[src/rtl/spike_rate_decoder.sv]
// Spike-train to rate decoder: counts spikes over WINDOW_LEN enabled cycles into a one-entry valid/ready buffer.
// Optional inter-spike-interval measurement is built when SPIKE_DECODER_ISI_EN is defined.
module spike_rate_decoder #(
  parameter int unsigned WINDOW_LEN = 256,
  parameter int unsigned CNT_W      = 8,
  parameter int unsigned ISI_W      = 8
) (
  input  logic             clk,
  input  logic             rst_n,
  input  logic             ena,
  input  logic             spike,
  output logic [CNT_W-1:0] rate,
  output logic             rate_valid,
  input  logic             rate_ready,
  output logic             overrun,
  output logic [ISI_W-1:0] isi,
  output logic             isi_valid
);

  localparam int unsigned WCNT_W = $clog2(WINDOW_LEN);
  localparam int unsigned SUM_W  = CNT_W + 1;

  typedef enum logic {EMPTY = 1'b0, FULL = 1'b1} state_t;

  state_t            state;
  logic [WCNT_W-1:0] wcnt;
  logic [CNT_W-1:0]  acc;
  logic [SUM_W-1:0]  acc_sum_c;
  logic [CNT_W-1:0]  acc_next_c;
  logic              win_end_c;

  // Saturating accumulate including the current sample; window closes on the last enabled cycle.
  always_comb begin
    acc_sum_c  = {1'b0, acc} + SUM_W'(spike);
    acc_next_c = acc_sum_c[CNT_W] ? '1 : acc_sum_c[CNT_W-1:0];
    win_end_c  = ena && (wcnt == WCNT_W'(WINDOW_LEN - 1));
  end

  // Window position and spike accumulator; frozen while ena is low.
  always_ff @(posedge clk or negedge rst_n) begin
    if (!rst_n) begin
      wcnt <= '0;
      acc  <= '0;
    end else if (ena) begin
      if (win_end_c) begin
        wcnt <= '0;
        acc  <= '0;
      end else begin
        wcnt <= wcnt + WCNT_W'(1);
        acc  <= acc_next_c;
      end
    end
  end

  // One-entry output buffer: a load always wins, overwriting an unconsumed result flags overrun.
  always_ff @(posedge clk or negedge rst_n) begin
    if (!rst_n) begin
      state   <= EMPTY;
      rate    <= '0;
      overrun <= 1'b0;
    end else begin
      overrun <= 1'b0;
      if (state == EMPTY) begin
        if (win_end_c) begin
          rate  <= acc_next_c;
          state <= FULL;
        end
      end else begin
        if (win_end_c) begin
          rate    <= acc_next_c;
          overrun <= !rate_ready;
        end else if (rate_ready) begin
          state <= EMPTY;
        end
      end
    end
  end

  assign rate_valid = (state == FULL);

`ifdef SPIKE_DECODER_ISI_EN
  localparam int unsigned ISUM_W = ISI_W + 1;

  logic [ISI_W-1:0]  icnt;
  logic              seen;
  logic [ISUM_W-1:0] icnt_sum_c;
  logic [ISI_W-1:0]  icnt_inc_c;

  always_comb begin
    icnt_sum_c = {1'b0, icnt} + ISUM_W'(1);
    icnt_inc_c = icnt_sum_c[ISI_W] ? '1 : icnt_sum_c[ISI_W-1:0];
  end

  // Interval is only meaningful once a previous spike has been seen.
  always_ff @(posedge clk or negedge rst_n) begin
    if (!rst_n) begin
      icnt      <= '0;
      seen      <= 1'b0;
      isi       <= '0;
      isi_valid <= 1'b0;
    end else if (ena) begin
      if (spike) begin
        isi       <= icnt_inc_c;
        icnt      <= '0;
        seen      <= 1'b1;
        isi_valid <= seen;
      end else begin
        icnt <= icnt_inc_c;
      end
    end
  end
`else
  assign isi       = '0;
  assign isi_valid = 1'b0;
`endif

endmodule

[config.mk]
export PLATFORM = asap7
export DESIGN_NAME = spike_rate_decoder
export DESIGN_NICKNAME = d
export VERILOG_FILES = /design/src/rtl/spike_rate_decoder.sv
export SDC_FILE = /design/constraint.sdc
export NUM_CORES = 1
export LEC_CHECK = 0
export ABC_AREA = 1
export BUFFER_PORTS_ARGS = -buffer_cell BUFx2_ASAP7_75t_R
export CORE_MARGIN = 1
export CORE_UTILIZATION = 57
export CORNER = TC
export DETAILED_ROUTE_END_ITERATION = 10
export PLACE_DENSITY = 0.8
export SYNTH_ARGS = -nofsm -noshare
export SYNTH_HDL_FRONTEND = slang
export SYNTH_SLANG_ARGS = --single-unit
export TNS_END_PERCENT = 1
[constraint.sdc]
# times in ps, capacitances in fF
create_clock -name clk -period 250 [get_ports clk]
set_clock_uncertainty 5 [all_clocks]
set_input_delay 0 -clock clk [delete_from_list [all_inputs] [get_ports clk]]
set_output_delay 0 -clock clk [all_outputs]
set_load 1 [all_outputs]
==> results of run 1 <==
[sequential cells by signal (all words and copies together) (netlist names)]
name	count
overrun	1
rate	8
wcnt	8
acc	8
rate_valid	1
[critical path: cells and delay by family (launching register included)]
family,cells,cell delay (ps)
compound gates,2,34
buf+inv,2,40
flops,1,80
simple gates,3,58
[cell type report]
cell class,instances,area [sq um],area share
tap,46,1.341,0.05022
sequential,26,9.856,0.3690
tie,35,1.531,0.05731
clock buffer,3,0.2187,0.008188
inverter,26,1.254,0.04694
timing repair buffer,29,2.187,0.08188
multi-input combinational,95,10.32,0.3865
[metal layers]
metal | routed length, microns | global-route usage
M2 | 122 | 0.1403
M3 | 191 | 0.1542
M4 | 27 | 0.02178
M5 | 13 | 0.02160
M6 | 0 | 0
M7 | 0 | 0
[stage by stage]
stage	util	setup slack [ps]	total power, mW	instances
4_1_cts	0.6867	12.24	0.3621	260
5_1_grt	0.6867	3.154	0.3729	260
6_report	0.6867	12.32	0.3592	260
3_5_place_dp	0.6623	17.55	0.3143	247
2_1_floorplan	-	30.74	0.2956	196
3_3_place_gp	0.6623	19.41	0.3114	247
[logic make-up after synthesis]
kind of cell | count (synthesis)
other cells | 2
xor+xnor | 8
simple gates | 51
buf+inv | 40
flops | 26
compound gates | 36
[cell usage after synthesis (all sizes together)]
library cell,n,area share
DFFASRHQN,26,0.43
INV,26,0.055
NAND2,19,0.073
OAI21,18,0.092
NOR2,15,0.057
BUF,14,0.060
AOI21,12,0.061
OR2,7,0.027
XOR2,7,0.049
AND2,3,0.014
AND3,3,0.011
AO21,3,0.011
AOI22,2,0.013
NOR3,2,0.014
AND4,1,0.0045
NAND3,1,0.013
OA21,1,0.0045
TIEHI,1,0.0019
TIELO,1,0.0019
XNOR2,1,0.0070
[path summary, 6_finish.rpt]
check | end | slack (ps) | cells after the start
max | acc[7] | 12 | 7
min | acc[2] | 3 | 4
max reg2reg | acc[7] | 12 | 7
min reg2reg | rate[2] | 50 | 1
max in group asynchronous | acc[6] | 209 | 4
min in group clk | acc[1] | 6 | 5
[report_power, final]
part | internal, mW | leakage (nW) | switching (mW)
combinational | 0.0693 | 13.3 | 0.0766
sequential | 0.137 | 4.18 | 0.0305
clock | 0.0126 | 0.205 | 0.0336
[timing repair]
item | CTS | global route
endpoints found under the hold margin | 40 | 0
setup buffers | 0 | 0
hold buffers | 10 | 0
gates resized for setup | 0 | 0
==> qor.yml, run 1 <==
status: "finished clean"
ys_seq_area_frac: 0.4303
crit_arrival_ps: 263
vias: 1384
syn-instance-count: 163
grt_use_total: 0.06963
final_nets: 221
path_cells: "INVx2 -> NAND2x1 -> NOR2x1 -> NAND2x1 -> OAI21x1 -> INVx1 -> AOI21x1"
grt_overflow: 0
yosys.area_share.adder: 0
layout-drive-gt1-share: 0.2664
maxCapViolCount: 0
clkLatencyLatePin_ps: 49
maxSlewHeadroom: 0.6460
required_ps: 275
fill_cells: 226
finalSetupViolations: 0
ant_nets: 0
cts_sinks: 26
ios: 24
finalCriticalPeriod_ps: 237.7
design_area_sq_um: 26.71
hold_class: "input pin to async pin"
hpwl_microns: 283
ctsHtreeMaxLevel: 1
hold_violations: 0
coreArea_sq_um: 38.90
route.final.wire_length_microns: 354
diodes: 0
io_buffers: 14
wire_per_inst_microns: 1.362
synth_area_sq_um: 22.91
ys.warnings.count: 1
layout_commonest_cell: "BUFx2"
crit_top_cell: "NAND2x1"
crit_type: "register to register"
post_dp_cell_area_sq_um: 25.76
grt_pass1_vias: 1432
ys_seq_elements: 26
finalMaxSlewViolations: 0
drc: 0
dr.pass1.iters: 3
reg2reg_from: "acc[0]"
grt_pass1_wl_microns: 615
slowest_stage: "DFFASRHQNx1"
tritoncts: "done"
worst_pin_slew_ps: 113.3
cp-startpoint: "acc[0]"
path_clk_slew_ps: 40
die_height_microns: 8.339
critPathLaunchType: "register"
max_freq_mhz: 4207
cp_max_fo: 3
critPathMaxStageDelay_ps: 80
gp_congestion: 0.4820
synth_simple_gate_area_frac: 0.2132
area_growth_pct: 16.61
dieWidth_microns: 8.339
p_per_area_nw_per_um2: 13450
leakage_nw: 17.72
viasPerCell: 5.323
synth-xor-area-share: 0.05602
endpoint_kind: "register"
cts_buffer_depth: 2
rows: 23
synth-compound-area-share: 0.1814
dieArea_sq_um: 69.54
synth_area_per_cell_sq_um: 0.1405
root_buffer: "BUFx2"
first_iter_violations: 33
synth_comb_area_leader: "simple AND/OR/NAND/NOR gates"
setup-tns-final_ps: 0
period_share: 0.9507
final_cell_mix: "BUFx2, DFFASRHQNx1, TIEHIx1, INVx1, NAND2x1"
hold_ws_ps: 2.545
ys_types: 25
rsz0062_at_grt: "false"
irDropWorstVdd_mv: 3.447
start_util: 0.5888
grt_max_degree: 27
cts_buffers: 3
Power figures use the tool's default switching activity.
==> inputs of run 2 (changes only) <==
- CORE_ASPECT_RATIO: unset -> 1.2
- CORE_UTILIZATION: 57 -> 45
- PLACE_DENSITY: 0.8 -> 0.66
==> run 2 against run 1 <==
Against the previous run:
- the run now ends with negative hold slack unresolved
- sequential cell count is the same
- fmax is essentially flat
- first-iteration DRC count shrank 76%
- worst setup slack is essentially flat
- global-route usage shrank 1.1 points
- power grew 4.0%
- sequential power is essentially flat
- wire length grew 0.56%
- via count grew 3.8%
- largest cell class unchanged
==> qor.yml, run 2 (synthesized netlist as in run 1, its figures left out) <==
status: "complete, but fails checks"
violations: "negative hold slack"
tritoncts: "done"
endpoint_kind: "register"
rows: 28  # +22%
finalSetupViolations: 0  # unchanged
final_cell_mix: "BUFx2, DFFASRHQNx1, TIEHIx1, INVx1, NAND2x1"
required_ps: 276  # about the same
cts_hold_buffers: 9  # -1
cts.repair.resized: 0  # unchanged
vias: 1436  # +3.8%
final_nets: 221  # unchanged
dp.cells: 257  # +4.0%
layout-drive-gt1-share: 0.2698  # +0.003412
cts_sinks: 26  # unchanged
ctsHtreeMaxLevel: 1  # unchanged
multi_input_area_sq_um: 10.32  # unchanged
viasPerCell: 5.299  # -0.45%
maxSlewHeadroom: 0.6382  # -0.007839
worst_pin_slew_ps: 115.8  # +2.508 ps
finalMaxSlewViolations: 0  # unchanged
route.final.wire_length_microns: 356  # +0.56%
layout_commonest_cell: "BUFx2"
cts_setup_buffers: 0  # unchanged
cts_buffers: 3  # unchanged
drc: 0  # unchanged
ios: 24  # unchanged
dieWidth_microns: 8.512  # +2.1%
io_buffers: 14  # unchanged
r2r_slack_ps: 12  # about the same
path_clk_slew_ps: 44  # +4 ps
hold_violations: 2  # +2
start_util: 0.4676  # -0.1213
grt_overflow: 0  # unchanged
final_core_util: 0.5548  # -0.1319
finalCriticalPeriod_ps: 237.7  # +0.03140 ps
hold_class: "input pin to async pin"
critPathLaunchType: "register"
die_height_microns: 9.814  # +18%
maxCapViolCount: 0  # unchanged
crit_type: "register to register"
dieArea_sq_um: 83.54  # +20%
max_freq_mhz: 4207  # about the same
instances_no_fill: 271  # +4.2%
grt_max_degree: 27  # unchanged
dr.pass1.iters: 2  # -1
setup-tns-final_ps: 0  # unchanged
leakage_nw: 17.96  # +1.3%
hold_ws_ps: -0.6094  # -3.154 ps
clkLatencyLatePin_ps: 51  # +2 ps
seq_area_sq_um: 9.856  # unchanged
grt_pass1_vias: 1390  # -2.9%
fill_cells: 280  # +24%
cp_max_fo: 3  # unchanged
gp_congestion: 0.4989  # +3.5%
root_buffer: "BUFx2"
period_share: 0.9508  # about the same
first_iter_violations: 8  # -76%
area_growth_pct: 18.65
diodes: 0  # unchanged
wire_per_inst_microns: 1.314  # -3.5%
grt_pass1_wl_microns: 616  # +0.16%
irDropWorstVdd_mv: 2.865  # -17%
cts_buffer_depth: 2  # unchanged
crit_arrival_ps: 264  # about the same
reg.largest.list: "acc: 8 flops, rate: 8 flops, wcnt: 8 flops"
p_per_area_nw_per_um2: 13750  # +2.3%
ant_nets: 0  # unchanged
grt_use_total: 0.05862  # -0.01101
rsz0062_at_grt: "false"
coreArea_sq_um: 48.99  # +26%
hpwl_microns: 285.1  # +0.74%
-- run 2: cell types whose count changed in the layout (fill, tap and decap cells not counted) --
| cell | change |
|---|---|
| BUFx8 | +1 |
-- run 2: power by group --
group          switching, mW  leakage, nW  total, mW  internal (mW)
Sequential            0.0301         4.18      0.167          0.136
Clock                 0.0361        0.443     0.0620         0.0259
Combinational         0.0759         13.3      0.145         0.0693
-- run 2: final cells by class --
type,count,share of cell area
multi-input cells,95,0.3798
flip-flops and latches,26,0.3627
repair buffers,29,0.08047
well taps,56,0.06009
tie cells,35,0.05633
inverters,26,0.04614
clock buffers,4,0.01448
-- run 2: per-stage QoR --
stage	cell area, sq um	hold slack (ps)	power [mW]	setup WS [ps]
2_1_floorplan	24.35	-26.16	0.2956	30.74
3_3_place_gp	26.05	18.04	0.3119	17.56
3_5_place_dp	26.05	17.87	0.3138	17.67
4_1_cts	27.10	0.3285	0.3757	11.83
5_1_grt	27.18	0.7882	0.3884	4.038
6_report	27.18	-0.6094	0.3738	12.29
-- run 2: critical path: stages, from the launching register on --
cell,delay [ps]
DFFASRHQNx1,79
INVx2,23
NAND2x1,28
NOR2x1,17
NAND2x1,28
OAI21x1,21
OAI21x1,16
-- run 2: metal layers --
| layer | track usage | up-vias | wire length (microns) | share of wire |
|---|---|---|---|---|
| M7 | 0 | - | 0 | 0 |
| M1 | - | 560 | - | - |
| M5 | 0.02690 | 0 | 17 | 0.048 |
| M3 | 0.1238 | 58 | 191 | 0.54 |
| M4 | 0.01605 | 22 | 20 | 0.056 |
| M2 | 0.1181 | 796 | 126 | 0.35 |
| M6 | 0 | 0 | 0 | 0 |
-- run 2: worst paths after layout --
kind                       cells past startpoint      end    start
min                                            4  rate[7]    rst_n
min in group clk                               4  wcnt[4]      ena
max reg2reg                                    6   acc[5]   acc[0]
max                                            6   acc[5]   acc[0]
min reg2reg                                    1  rate[2]  rate[2]
max in group asynchronous                      4  rate[0]    rst_n
==> inputs of run 3 (changes only) <==
- PLACE_DENSITY: 0.66 -> unset
- PLACE_DENSITY_LB_ADDON: unset -> 0.15
==> run 3 against run 2 <==
Against the previous run:
- register-to-register slack improved by 2 ps
- global-route usage is 0.28 points higher
- clock power is 24% lower
- sequential cell count stayed put
- the run now ends clean
- die area is the same
- wire length is 6.7% higher
- worst hold slack gained 3.0 ps
==> qor.yml, run 3 (synthesized netlist as in run 1, its figures left out) <==
status: "finished clean"
final_nets: 221  # unchanged
clkLatencyLatePin_ps: 50  # about the same
crit_top_cell: "NAND2x1"
crit_arrival_ps: 261  # -3 ps
required_ps: 275  # about the same
cts_buffers: 3  # unchanged
dieArea_sq_um: 83.54  # unchanged
critPathMaxStageDelay_ps: 80  # about the same
tritoncts: "done"
cp-startpoint: "acc[0]"
diodes: 0  # unchanged
drc: 0  # unchanged
reg2reg_from: "acc[0]"
cp_max_fo: 3  # unchanged
wire_per_inst_microns: 1.407  # +7.1%
viasPerCell: 5.307  # +0.16%
grt_pass1_wl_microns: 633  # +2.8%
maxCapViolCount: 0  # unchanged
final_core_util: 0.5512  # -0.003572
path_cells: "INVx2 -> NAND2x1 -> NOR2x1 -> NAND2x1 -> OAI21x1 -> INVx1 -> AOI21x1"
ctsHtreeMaxLevel: 1  # unchanged
reg.largest.list: "acc: 8 flops, rate: 8 flops, wcnt: 8 flops"
dr.pass1.iters: 2  # unchanged
layout-drive-gt1-share: 0.2664  # -0.003412
setup-tns-final_ps: 0  # unchanged
grt_max_degree: 27  # unchanged
hold_class: "input pin to async pin"
irDropWorstVdd_mv: 2.874  # +0.28%
period_share: 0.9415  # -0.009368
gp_congestion: 0.5058  # +1.4%
slowest_stage: "DFFASRHQNx1"
vias: 1433  # -0.21%
area_growth_pct: 17.89
rows: 28  # unchanged
path_clk_slew_ps: 42  # -2 ps
grt_pass1_vias: 1438  # +3.5%
crit_type: "register to register"
first_iter_violations: 7  # -1
endpoint_kind: "register"
fill_cells: 264  # -5.7%
cts_sinks: 26  # unchanged
final_cell_mix: "BUFx2, DFFASRHQNx1, TIEHIx1, INVx1, NAND2x1"
finalCriticalPeriod_ps: 235.4  # -2.342 ps
grt_overflow: 0  # unchanged
ant_nets: 0  # unchanged
start_util: 0.4676  # unchanged
route.final.wire_length_microns: 380  # +6.7%
max_freq_mhz: 4249  # +0.99%
finalMaxSlewViolations: 0  # unchanged
grt_use_total: 0.06137  # +0.002752
io_buffers: 14  # unchanged
layout_commonest_cell: "BUFx2"
ios: 24  # unchanged
root_buffer: "BUFx2"
die_height_microns: 9.814  # unchanged
critPathLaunchType: "register"
finalSetupViolations: 0  # unchanged
hold_violations: 0  # -2
maxSlewHeadroom: 0.6373  # -0.0008760
rr_worst_depth: 7  # +1
coreArea_sq_um: 48.99  # unchanged
hpwl_microns: 297.3  # +4.3%
rsz0062_at_grt: "false"
worst_pin_slew_ps: 116.1  # +0.2802 ps
cts_buffer_depth: 2  # unchanged
leakage_nw: 17.72  # -1.3%
dieWidth_microns: 8.512  # unchanged
p_per_area_nw_per_um2: 13360  # -2.9%
==> run 3: cell count changes in the layout (fill, tap and decap cells not counted) <==
cell	previous run	this run
BUFx8	1	0
==> run 3: layer usage <==
layer	track usage	wire [microns]	up-vias
M1	-	-	559
M2	0.1173	126	792
M3	0.1387	213	61
M4	0.01605	25	21
M5	0.02335	15	0
M6	0	0	0
M7	0	0	-
==> run 3: worst paths after layout <==
check / to / slack, ps
setup reg to reg: acc[7] / 15
min in group clk: acc[0] / 3
hold / removal: rate[1] / 2
setup / recovery: acc[7] / 15
hold reg to reg: rate[2] / 49
max in group asynchronous: acc[5] / 206
==> run 3: area by class of cell <==
class                   count  area (sq um)  area share
repair buffers             29         2.187     0.08099
tie cells                  35         1.531     0.05670
inverters                  26         1.254     0.04644
clock buffers               3        0.2187    0.008099
flip-flops and latches     26         9.856      0.3650
well taps                  56         1.633     0.06048
multi-input cells          95         10.32      0.3823
==> run 3: worst max-delay path: cells and delay by family, from the launching register on <==
family                 cells  cell delay (ps)
and+or+nand+nor            3               57
AOI/OAI and AO/OA          2               34
DFF                        1               80
buffers and inverters      2               39
==> run 3: power breakdown <==
group | switching [mW] | internal, mW | total (mW)
Combinational | 0.0776 | 0.0693 | 0.147
Clock | 0.0346 | 0.0126 | 0.0473
Sequential | 0.0300 | 0.136 | 0.166
Total | 0.142 | 0.218 | 0.361
==> run 3: timing repair <==
action                    in CTS  in global routing
resized for setup              0                  0
hold buffers                  10                  0
setup buffers                  0                  0
hold endpoints to repair      40                  0
==> run 3: per-stage QoR <==
step	hold WS, ps	cell area [sq um]	power (mW)	std cells	setup slack, ps
after floorplan	-26.16	24.35	0.2956	196	30.74
after global placement	17.44	26.05	0.3122	257	17.53
after detailed placement	18.03	26.05	0.3137	257	19.34
after CTS	2.080	27.00	0.3621	270	13.80
after global routing	2.390	27.00	0.3746	270	4.003
final	2.377	27.00	0.3607	270	14.63
